### src/rtl/pc_fetch_seq.sv
// Instruction-fetch sequencer: PC register, credit-limited imem requests,
// and an in-order fetch buffer that is flushed on redirect.
module pc_fetch_seq #(
    parameter logic [31:0] RESET_PC = 32'h0000_0000,
    parameter int          QDEPTH   = 2,
    parameter logic [31:0] PC_STEP  = 32'd4
) (
    input  logic        clk,
    input  logic        rst_n,
    input  logic        redirect_valid,
    input  logic [31:0] redirect_pc,
    output logic [31:0] pc_out,
    output logic        imem_req_valid,
    output logic [31:0] imem_req_addr,
    input  logic        imem_req_ready,
    input  logic        imem_rsp_valid,
    input  logic [31:0] imem_rsp_data,
    output logic        inst_valid,
    output logic [31:0] inst_data,
    output logic [31:0] inst_pc,
    input  logic        inst_ready
);

    localparam int AW = $clog2(QDEPTH);
    localparam int CW = $clog2(QDEPTH + 1);

    typedef enum logic [1:0] {
        IDLE  = 2'd0,
        RUN   = 2'd1,
        FLUSH = 2'd2
    } state_e;

    state_e        state_q, state_d;
    logic [31:0]   pc_q, pc_d;
    logic [AW-1:0] head_q, head_d;
    logic [CW-1:0] buf_q, buf_d;
    logic [CW-1:0] out_q, out_d;
    logic [31:0]   data_q [QDEPTH];
    logic [31:0]   data_d [QDEPTH];
    logic [31:0]   spc_q  [QDEPTH];
    logic [31:0]   spc_d  [QDEPTH];

    logic [CW:0]   occ;
    logic [CW:0]   fill_sum;
    logic [CW+1:0] alloc_sum;
    logic [AW-1:0] fill_idx;
    logic [AW-1:0] alloc_idx;
    logic          acc;
    logic          pop;
    logic          rsp_ok;

    // Slot order from head: buffered words, then allocated in-flight slots.
    assign occ       = {1'b0, buf_q} + {1'b0, out_q};
    assign fill_sum  = (CW+1)'(head_q) + (CW+1)'(buf_q);
    assign alloc_sum = (CW+2)'(fill_sum) + (CW+2)'(out_q);
    assign fill_idx  = fill_sum[AW-1:0];
    assign alloc_idx = alloc_sum[AW-1:0];

    assign imem_req_valid = (state_q == RUN) && (occ < (CW+1)'(QDEPTH))
                            && !redirect_valid;
    assign acc    = imem_req_valid && imem_req_ready;
    assign pop    = (buf_q != '0) && inst_ready;
    assign rsp_ok = imem_rsp_valid && (out_q != '0);

    assign pc_out        = pc_q;
    assign imem_req_addr = pc_q;
    assign inst_valid    = (buf_q != '0);
    assign inst_data     = data_q[head_q];
    assign inst_pc       = spc_q[head_q];

    always_comb begin
        state_d = state_q;
        pc_d    = pc_q;
        head_d  = head_q;
        buf_d   = buf_q;
        out_d   = out_q;
        data_d  = data_q;
        spc_d   = spc_q;
        unique case (state_q)
            IDLE: begin
                state_d = RUN;
            end
            RUN, FLUSH: begin
                out_d = out_q + CW'(acc) - CW'(rsp_ok);
                if (acc) begin
                    pc_d = pc_q + PC_STEP;
                    spc_d[alloc_idx] = pc_q;
                end
                if (pop) begin
                    head_d = head_q + 1'b1;
                end
                if (redirect_valid) begin
                    pc_d    = redirect_pc;
                    buf_d   = '0;
                    state_d = (out_d != '0) ? FLUSH : RUN;
                end else if (state_q == RUN) begin
                    if (rsp_ok) begin
                        data_d[fill_idx] = imem_rsp_data;
                    end
                    buf_d = buf_q + CW'(rsp_ok) - CW'(pop);
                end else if (out_d == '0) begin
                    state_d = RUN;
                end
            end
            default: begin
                state_d = IDLE;
            end
        endcase
    end

    always_ff @(posedge clk or negedge rst_n) begin
        if (!rst_n) begin
            state_q <= IDLE;
            pc_q    <= RESET_PC;
            head_q  <= '0;
            buf_q   <= '0;
            out_q   <= '0;
            for (int i = 0; i < QDEPTH; i++) begin
                data_q[i] <= '0;
                spc_q[i]  <= '0;
            end
        end else begin
            state_q <= state_d;
            pc_q    <= pc_d;
            head_q  <= head_d;
            buf_q   <= buf_d;
            out_q   <= out_d;
            data_q  <= data_d;
            spc_q   <= spc_d;
        end
    end

`ifndef SYNTHESIS
    // A response with nothing in flight breaks the memory protocol.
    a_no_orphan_rsp: assert property (@(posedge clk) disable iff (!rst_n)
        !(imem_rsp_valid && out_q == '0));
`endif

endmodule

### config.mk
export PLATFORM = asap7
export DESIGN_NAME = pc_fetch_seq
export DESIGN_NICKNAME = d
export VERILOG_FILES = /design/src/rtl/pc_fetch_seq.sv
export SDC_FILE = /design/constraint.sdc
export NUM_CORES = 1
export LEC_CHECK = 0
export BUFFER_PORTS_ARGS = -buffer_cell BUFx2_ASAP7_75t_R
export CAP_MARGIN = 25
export CORE_MARGIN = 0.5
export CORE_UTILIZATION = 51
export CORNER = BC
export CTS_CLUSTER_SIZE = 40
export DETAILED_ROUTE_END_ITERATION = 8
export PLACE_DENSITY = 0.85
export SYNTH_ARGS = -nofsm -noshare
export SYNTH_HDL_FRONTEND = slang
export SYNTH_SLANG_ARGS = --single-unit
### constraint.sdc
# times in ps, capacitances in fF
create_clock -name clk -period 225 [get_ports clk]
set_input_delay 11.25 -clock clk [delete_from_list [all_inputs] [get_ports clk]]
set_output_delay 11.25 -clock clk [all_outputs]
set_load 5 [all_outputs]
==> flow_summary.json, run 1 <==
{
  "final_antenna_net_count": 0,
  "peakVddDrop_mv": 19.8,
  "clock_path_buffers": 2,
  "grt_max_degree": 47,
  "post-dp-hpwl_um": 2000,
  "vias": 11600,
  "cpMaxStageDelayCell": "DFFASRHQNx1_ASAP7_75t_R",
  "fin_worst_skew_ps": 5.11,
  "place_area_um2": 159,
  "synth-main-ff-cell": "DFFASRHQNx1_ASAP7_75t_R",
  "m4_length_um": 471,
  "post_route_cell_area_um2": 186,
  "floorplan.die.height_um": 17.3,
  "timing.critical_path.cells": "BUFx6f, BUFx16f, NAND2x2, OA21x2, BUFx2",
  "layout_worst_path_cycle_share_pct": 102,
  "setup_total_negative_slack_ps": -15.1,
  "critical_path_class": "reg -> out",
  "endpoint_kind": "output port",
  "tritoncts.num_buffers": 17,
  "top_level_ports": 200,
  "timing_max_transition_violations_final": 0,
  "final_cell_mix": "BUFx2_ASAP7_75t_R, DFFASRHQNx1_ASAP7_75t_R, TIEHIx1_ASAP7_75t_R, OA21x2_ASAP7_75t_R, AO21x1_ASAP7_75t_R",
  "p_leak_uw": 0.0954,
  "clock_tree_from_tritoncts": "built",
  "slew_headroom_pct": 71.2,
  "core_region_area_um2": 262,
  "path_type_of_the_worst_min_delay_path": "in -> reg",
  "fin_nets": 1653,
  "globalplace.congestion": 0.543,
  "drive_above_1_share_pct": 47.8,
  "grt_setup_unrepaired": "true",
  "antenna-diode-count": 0,
  "die_area_um2": 298,
  "timing.critical_path.slowest_cell_delay_ps": 42,
  "grt_pass1_wl_um": 5430,
  "firstDrtPassIters": 4,
  "postSynthRegisterBits": 167,
  "timing.critical_path.fanout_max": 46,
  "io_buffers": 199,
  "routed_wl_m3_um": 1780,
  "yosys-top-cells-area": "DFFASRHQNx1_ASAP7_75t_R, OA21x2_ASAP7_75t_R, AO21x1_ASAP7_75t_R",
  "drv_cap": 0,
  "h_tree_depth": 4,
  "congestion_overflow_gr": 0,
  "synth_async_sr_flop_share_pct": 100,
  "starting_utilization_of_the_core_area_pct": 51.4,
  "first_global_vias": 11000,
  "routed_via_density": 6.78,
  "setup-violations-final": 11,
  "arrival_ps": 218,
  "synth_cell_area_um2": 135,
  "layout_setup_ws_ps": -4.57,
  "synthDominantCellAreaShare_pct": 46.9,
  "achievable-frequency_ghz": 4.36,
  "wl_m2_um": 1050,
  "drt_wl_total_um": 3360,
  "syn_inst": 984,
  "global_route.usage.total_pct": 13.8,
  "cts.reportedPaths.clkPinSlew_ps": 16,
  "yosys.cell_types.count": 35,
  "clk-insertion-delay-late_ps": 64,
  "floorplan.rows": 60,
  "yosys_warnings": 1,
  "final_util_pct": 70.7,
  "violations": "negative setup slack",
  "drc": 0,
  "max_slew.worst_pin.slew_ps": 92.0,
  "worst_setup_path_start_kind": "flop",
  "die_w_um": 17.3,
  "wl_per_instance_um": 1.96,
  "mostFrequentLayoutCell": "BUFx2_ASAP7_75t_R",
  "worst-endpoint-required_ps": 214,
  "power_per_cell_area_nw_per_um2": 46000,
  "clock_sinks": 167,
  "flow.area_growth_from_synthesis_pct": 37.5,
  "part_of_the_yosys_area_used_for_sequential_elements_pct": 46.9,
  "outcome": "complete, but fails checks",
  "final-hold-violation-count": 0,
  "post-synth-top-area-cell": "DFFASRHQNx1_ASAP7_75t_R",
  "fin_crit_ps": 230,
  "detailedRoute.firstIterationViolations": 219,
  "cts_root_buffer": "BUFx4_ASAP7_75t_R",
  "synthesis.area_per_instance_um2": 0.137
}
## synthesized netlist by cell type, types with 4 or more instances
library cell	n
OR4x1_ASAP7_75t_R	11
OA211x2_ASAP7_75t_R	9
AO21x1_ASAP7_75t_R	127
AND3x1_ASAP7_75t_R	15
DFFASRHQNx1_ASAP7_75t_R	167
OR3x1_ASAP7_75t_R	18
OAI22x1_ASAP7_75t_R	7
NOR2x1_ASAP7_75t_R	74
OR2x2_ASAP7_75t_R	13
NAND2x1_ASAP7_75t_R	105
XNOR2x2_ASAP7_75t_R	7
AOI22x1_ASAP7_75t_R	8
AO32x1_ASAP7_75t_R	5
BUFx3_ASAP7_75t_R	8
AOI21x1_ASAP7_75t_R	9
OAI21x1_ASAP7_75t_R	6
OA21x2_ASAP7_75t_R	148
OR5x1_ASAP7_75t_R	10
BUFx2_ASAP7_75t_R	91
AO22x1_ASAP7_75t_R	6
NOR3x1_ASAP7_75t_R	4
INVx1_ASAP7_75t_R	113
AND2x2_ASAP7_75t_R	7
## worst max-delay path: cells and delay by family (launching register included)
family | cells | cell delay [ps]
AO/OA/AOI/OAI | 1 | 17
buffers and inverters | 3 | 57
flip-flops | 1 | 42
AND/OR/NAND/NOR | 1 | 15
## cell type report
type | count | area (µm²)
Inverter | 113 | 4.94
Timing Repair Buffer | 514 | 40.3
Tie cell | 167 | 7.30
Fill cell | 1136 | 76.9
Tap cell | 120 | 3.50
Sequential cell | 167 | 63.3
Clock buffer | 20 | 3.85
Clock inverter | 11 | 1.71
Multi-Input combinational cell | 603 | 60.6
## layer usage
metal / vias to the layer above / global-route usage [%] / share of wire, %
M7: - / 0 / 0
M6: 0 / 0 / 0
M5: 0 / 2.36 / 1.8
M4: 111 / 3.81 / 14
M3: 1091 / 29.8 / 53
M2: 6175 / 31.5 / 31
M1: 4255 / - / -
## kinds of logic (layout without fill, tap and decap cells)
kind of cell / count (synthesis) / count (layout) / synth area share, %
simple gates: 263 / 263 / 17.9
buf+inv: 213 / 658 / 9.21
other cells: 1 / 167 / 0.0324
compound gates: 331 / 331 / 24.9
flops: 167 / 167 / 46.9
xor+xnor: 9 / 9 / 1.07
## path summary, 6_finish.rpt
path / slack [ps] / start / endpoint / cells past startpoint
setup / recovery: -5 / head_q / inst_pc[8] / 5
hold / removal: 6 / redirect_pc[16] / imem_req_addr[16] / 7
setup reg to reg: -2 / imem_req_addr[12] / imem_req_addr[24] / 8
hold reg to reg: 42 / imem_req_addr[11] / imem_req_addr[11] / 1
max in group asynchronous: 179 / rst_n / state_q[1] / 5
min in group asynchronous: 6 / rst_n / data_q[30] / 5
## sequential cells by signal, summed over array words and instances (netlist names)
name and cells:
state_q 2, buf_q 2, out_q 2, data_q 64
imem_req_addr 32, spc_q 64, head_q 1
## stage by stage
stage                     hold slack (ps)  power [µW]  std cells  worst slack (ps)
after global placement               21.3        7060       1425              13.3
after CTS                          0.0264        8310       1707              1.19
after detailed placement             21.5        7110       1425              12.4
final                                5.77        8540       1715             -4.57
after floorplan                     -5.65        6160       1150              2.26
after global routing                 2.94        8770       1715             -9.44
## power breakdown
group,internal [µW],switching (µW),total [µW]
registers,1960,429,2390
logic,2360,2820,5170
clock network,510,467,976
total,4830,3710,8540
## what timing repair did
item,4_1_cts,5_1_grt
pin swaps,0,10
gates cloned,2,0
setup endpoints to repair,64,98
resized for setup,12,51
setup buffers,2,5
hold buffers,247,3
endpoints found under the hold margin,205,3
No activity file was read; power rests on OpenSTA's default activity.
==> inputs of run 2 (changes only) <==
- CORE_UTILIZATION: 51 -> 52
- CTS_BUF_LIST: default -> BUFx4_ASAP7_75t_R BUFx8_ASAP7_75t_R
- PLACE_DENSITY: 0.85 -> 0.87
==> flow_summary.json, run 2 (synthesis gave the netlist of run 1 again) <==
{
  "outcome": "complete, but fails checks",
  "violations": "negative setup slack",
  "worst_setup_path_start_kind": "flop",
  "global_route.usage.total_pct": 14.1,
  "timing.hold.worst_endpoint": "imem_req_addr[3]",
  "max_slew.worst_pin.slew_ps": 102,
  "peakVddDrop_mv": 20.1,
  "min_path_cells": 5,
  "layout_worst_path_cycle_share_pct": 100,
  "clk-insertion-delay-late_ps": 61,
  "hold_path_startpoint": "redirect_pc[3]",
  "power.total_uw": 8450,
  "power_per_cell_area_nw_per_um2": 46000,
  "vias": 11700,
  "cts.reportedPaths.clkPinSlew_ps": 17,
  "rrSetupSlack_ps": -0.06,
  "clock_path_buffers": 2,
  "worstReg2RegEnd": "spc_q[57]",
  "endpoint_kind": "flop",
  "floorplan.rows": 59,
  "clock_tree_from_tritoncts": "built",
  "timing.reg2reg.worst_path_depth": 8,
  "grt_max_degree": 50,
  "final_cell_mix": "BUFx2_ASAP7_75t_R, DFFASRHQNx1_ASAP7_75t_R, TIEHIx1_ASAP7_75t_R, OA21x2_ASAP7_75t_R, AO21x1_ASAP7_75t_R",
  "arrival_ps": 270,
  "grt_setup_unrepaired": "true",
  "h_tree_depth": 4,
  "wl_per_instance_um": 2.01,
  "clock_sinks": 167,
  "io_buffers": 199,
  "starting_utilization_of_the_core_area_pct": 52.8,
  "path_type_of_the_worst_min_delay_path": "in -> reg",
  "final_antenna_net_count": 0,
  "rr_startpoint": "head_q",
  "drive_above_1_share_pct": 46.9,
  "timing_max_transition_violations_final": 0,
  "antenna-diode-count": 0,
  "finalNonFillerCells": 1713,
  "drv_cap": 0,
  "grt_pass1_wl_um": 5510,
  "achievable-frequency_ghz": 4.44,
  "floorplan.die.height_um": 17.1,
  "core_region_area_um2": 255,
  "cts_root_buffer": "BUFx4_ASAP7_75t_R",
  "drt_wl_total_um": 3440,
  "top_level_ports": 200,
  "routed_via_density": 6.83,
  "slew_headroom_pct": 68.3,
  "p_leak_uw": 0.0932,
  "globalplace.congestion": 0.531,
  "final-hold-violation-count": 0,
  "setup-violations-final": 1,
  "cpMaxStageDelayCell": "DFFASRHQNx1_ASAP7_75t_R",
  "detailedRoute.firstIterationViolations": 277,
  "timing.critical_path.fanout_max": 23,
  "tritoncts.num_buffers": 17,
  "first_global_vias": 11100,
  "fin_crit_ps": 225,
  "layout_setup_ws_ps": -0.0610,
  "placed_cells": 1427,
  "drc": 0,
  "worst-endpoint-required_ps": 270,
  "flow.area_growth_from_synthesis_pct": 36.2,
  "die_area_um2": 293,
  "congestion_overflow_gr": 0,
  "fin_worst_skew_ps": 5.74,
  "critical_path_class": "reg -> reg",
  "timing.critical_path.cells": "BUFx6f, BUFx3, XNOR2x2, XNOR2x2, NAND2x2, BUFx6f, NAND2x1, OA21x2",
  "mostFrequentLayoutCell": "BUFx2_ASAP7_75t_R",
  "firstDrtPassIters": 4,
  "die_w_um": 17.1,
  "fin_nets": 1652,
  "post-dp-hpwl_um": 2090,
  "timing.critical_path.slowest_cell_delay_ps": 43
}
run 2: cell count changes in the layout (fill, tap and decap cells not counted), sizes merged:
cell and delta:
BUF -2, CKINVDC -1, INV +3
run 2: layout make-up:
| class | instances | area [µm²] |
|---|---|---|
| Clock buffer | 19 | 3.18 |
| Clock inverter | 13 | 1.57 |
| Fill cell | 1080 | 71.7 |
| Inverter | 113 | 4.96 |
| Multi-Input combinational cell | 603 | 59.8 |
| Sequential cell | 167 | 63.3 |
| Tap cell | 118 | 3.44 |
| Tie cell | 167 | 7.30 |
| Timing Repair Buffer | 513 | 40.2 |
run 2: critical path, delay by kind of cell, from the launching register on:
kind | cells | cell delay, ps
xor gates and xnor gates | 2 | 54
and+or+nand+nor | 2 | 29
buffers and inverters | 3 | 56
DFF | 1 | 43
AOI/OAI and AO/OA | 1 | 17
run 2: how the worst max path moves through the flow:
stage	from	endpoint	slack, ps	depth (start not counted)
2_1_floorplan	imem_req_addr[2]	imem_req_addr[26]	2	6
3_3_place_gp	state_q[0]	imem_req_addr[18]	11	6
3_5_place_dp	state_q[0]	imem_req_addr[18]	8	6
4_1_cts	imem_req_addr[7]	imem_req_addr[17]	4	8
5_1_grt	head_q	spc_q[44]	-0.8	8
6_report	head_q	spc_q[57]	-0.06	8
run 2: metal layers:
| metal | up-vias | track usage (%) | wire length (µm) |
|---|---|---|---|
| M1 | 4253 | - | - |
| M2 | 6166 | 32.0 | 1010 |
| M3 | 1160 | 30.6 | 1840 |
| M4 | 121 | 3.77 | 507 |
| M5 | 0 | 2.49 | 75 |
| M6 | 0 | 0 | 0 |
| M7 | - | 0 | 0 |
run 2: metrics by stage:
stage | TNS [ps] | cell area (µm²) | hold WS (ps) | setup WS (ps) | util, %
CTS | 0 | 183 | 0.207 | 3.71 | 71.5
global placement | 0 | 159 | 21.0 | 10.9 | 62.3
floorplan | 0 | 142 | -5.65 | 2.26 | -
global route | -0.759 | 184 | 0.0736 | -0.759 | 71.9
finish | -0.0610 | 184 | 2.29 | -0.0610 | 71.9
detailed placement | 0 | 159 | 21.2 | 8.38 | 62.3
run 2: what timing repair did:
action                                  in CTS  in global routing
hold endpoints to repair                   150                  2
hold buffers                               244                  2
setup buffers                                4                  2
gates resized for setup                      2                 13
pin swaps                                    0                  1
endpoints found under the setup margin      62                 74
gates cloned                                 1                  1
run 2: where the power goes:
part | switching, µW | internal [µW] | total (µW)
registers | 416 | 1960 | 2380
logic | 2820 | 2400 | 5220
clock network | 453 | 400 | 853
==> inputs of run 3 (changes only) <==
- PLACE_DENSITY: 0.87 -> 0.8
==> flow_summary.json, run 3 (synthesis gave the netlist of run 1 again) <==
{
  "grt_pass1_wl_um": 5180,
  "first_global_vias": 10600,
  "final_util_pct": 73.3,
  "peakVddDrop_mv": 18.8,
  "mostFrequentLayoutCell": "BUFx2_ASAP7_75t_R",
  "final.fill_count": 1181,
  "power_per_cell_area_nw_per_um2": 45800,
  "die_w_um": 17.1,
  "place_area_um2": 159,
  "io_buffers": 199,
  "worst_setup_path_start_kind": "flop",
  "setup_total_negative_slack_ps": -24.2,
  "floorplan.die.height_um": 17.1,
  "routed_via_density": 6.80,
  "achievable-frequency_ghz": 4.38,
  "clock_tree_from_tritoncts": "built",
  "fin_worst_skew_ps": 5.60,
  "clock_path_buffers": 2,
  "outcome": "complete, but fails checks",
  "violations": "negative setup slack",
  "layout_setup_ws_ps": -3.53,
  "grt_setup_unrepaired": "true",
  "antenna-diode-count": 0,
  "floorplan.rows": 59,
  "final-hold-violation-count": 0,
  "p_leak_uw": 0.0976,
  "post-dp-hpwl_um": 2010,
  "worst-endpoint-required_ps": 270,
  "wl_per_instance_um": 1.97,
  "fin_nets": 1667,
  "finalNonFillerCells": 1728,
  "setup-violations-final": 24,
  "cts_root_buffer": "BUFx4_ASAP7_75t_R",
  "clock_sinks": 167,
  "drc": 0,
  "path_type_of_the_worst_min_delay_path": "in -> reg",
  "final_antenna_net_count": 0,
  "max_slew.worst_pin.slew_ps": 147,
  "drv_cap": 0,
  "core_region_area_um2": 255,
  "endpoint_kind": "flop",
  "final_cell_mix": "BUFx2_ASAP7_75t_R, DFFASRHQNx1_ASAP7_75t_R, TIEHIx1_ASAP7_75t_R, OA21x2_ASAP7_75t_R, AO21x1_ASAP7_75t_R",
  "clk-insertion-delay-late_ps": 61,
  "critical_path_class": "reg -> reg",
  "congestion_overflow_gr": 0,
  "global_route.usage.total_pct": 13.2,
  "vias": 11800,
  "grt_max_degree": 66,
  "cts.reportedPaths.clkPinSlew_ps": 19,
  "slew_headroom_pct": 54.0,
  "drive_above_1_share_pct": 47.6,
  "timing.critical_path.fanout_max": 17,
  "firstDrtPassIters": 4,
  "arrival_ps": 273,
  "globalplace.congestion": 0.554,
  "timing_max_transition_violations_final": 0,
  "layout_worst_path_cycle_share_pct": 102,
  "placed_cells": 1429,
  "detailedRoute.firstIterationViolations": 243,
  "flow.area_growth_from_synthesis_pct": 38.9,
  "die_area_um2": 293,
  "post_route_cell_area_um2": 187,
  "tritoncts.num_buffers": 17,
  "top_level_ports": 200,
  "drt_wl_total_um": 3400,
  "h_tree_depth": 4,
  "fin_crit_ps": 229,
  "starting_utilization_of_the_core_area_pct": 52.8
}
==> run 3: changes by cell type in the layout (fill, tap and decap cells not counted), sizes merged <==
| cell | delta |
|---|---|
| CKINVDC | +3 |
| BUF | +12 |
| NAND2 | +2 |
| INV | -2 |
==> run 3: power by group <==
group	switching, µW	leakage [µW]	internal, µW
sequential	423	0.0199	1960
combinational	2840	0.0738	2460
clock	491	0.00395	409
total	3750	0.0976	4830
==> run 3: final timing paths <==
check	to	depth (start not counted)	slack [ps]	from
max in group asynchronous	spc_q[34]	5	160	rst_n
setup reg to reg	spc_q[2]	7	-4	head_q
setup / recovery	spc_q[2]	7	-4	head_q
hold / removal	data_q[63]	5	2	imem_rsp_data[31]
min in group asynchronous	spc_q[29]	5	3	rst_n
hold reg to reg	imem_req_addr[11]	1	41	imem_req_addr[11]
==> run 3: per-stage QoR <==
step	hold slack [ps]	total power (µW)	setup slack [ps]
after floorplan	-5.65	6160	2.26
after global placement	25.1	7100	5.26
after detailed placement	25.2	7150	4.22
after CTS	0.0205	8290	0.160
after global routing	0.106	8810	-8.58
final	1.84	8580	-3.53
==> run 3: layer usage <==
| layer | track usage (%) | up-vias | wire length, µm |
|---|---|---|---|
| M1 | - | 4286 | - |
| M2 | 31.3 | 6328 | 1090 |
| M3 | 27.7 | 1016 | 1790 |
| M4 | 3.16 | 122 | 448 |
| M5 | 2.56 | 0 | 65 |
| M6 | 0 | 0 | 0 |
| M7 | 0 | - | 0 |
==> run 3: worst max-delay path, cell delays in order (launching register included) <==
cell,delay [ps]
DFFASRHQNx1_ASAP7_75t_R,54
BUFx3_ASAP7_75t_R,25
BUFx3_ASAP7_75t_R,15
XOR2x2_ASAP7_75t_R,28
XNOR2x2_ASAP7_75t_R,26
BUFx3_ASAP7_75t_R,24
AO21x1_ASAP7_75t_R,19
OA21x2_ASAP7_75t_R,16
==> run 3: final cells by class <==
cell class,instances,area (µm²),area share (%)
Timing Repair Buffer,526,42.4,22.6
Tap cell,118,3.44,1.84
Clock buffer,18,3.08,1.64
Tie cell,167,7.30,3.90
Inverter,113,4.94,2.64
Multi-Input combinational cell,605,60.3,32.2
Sequential cell,167,63.3,33.8
Clock inverter,14,2.60,1.38
==> run 3: repair_timing <==
action                     in CTS  in global routing
setup endpoints to repair      64                119
setup buffers                   1                  6
pin swaps                       0                  8
resized for setup               0                 57
hold buffers                  244                  5
hold endpoints to repair      140                  6
gates cloned                    1                 10
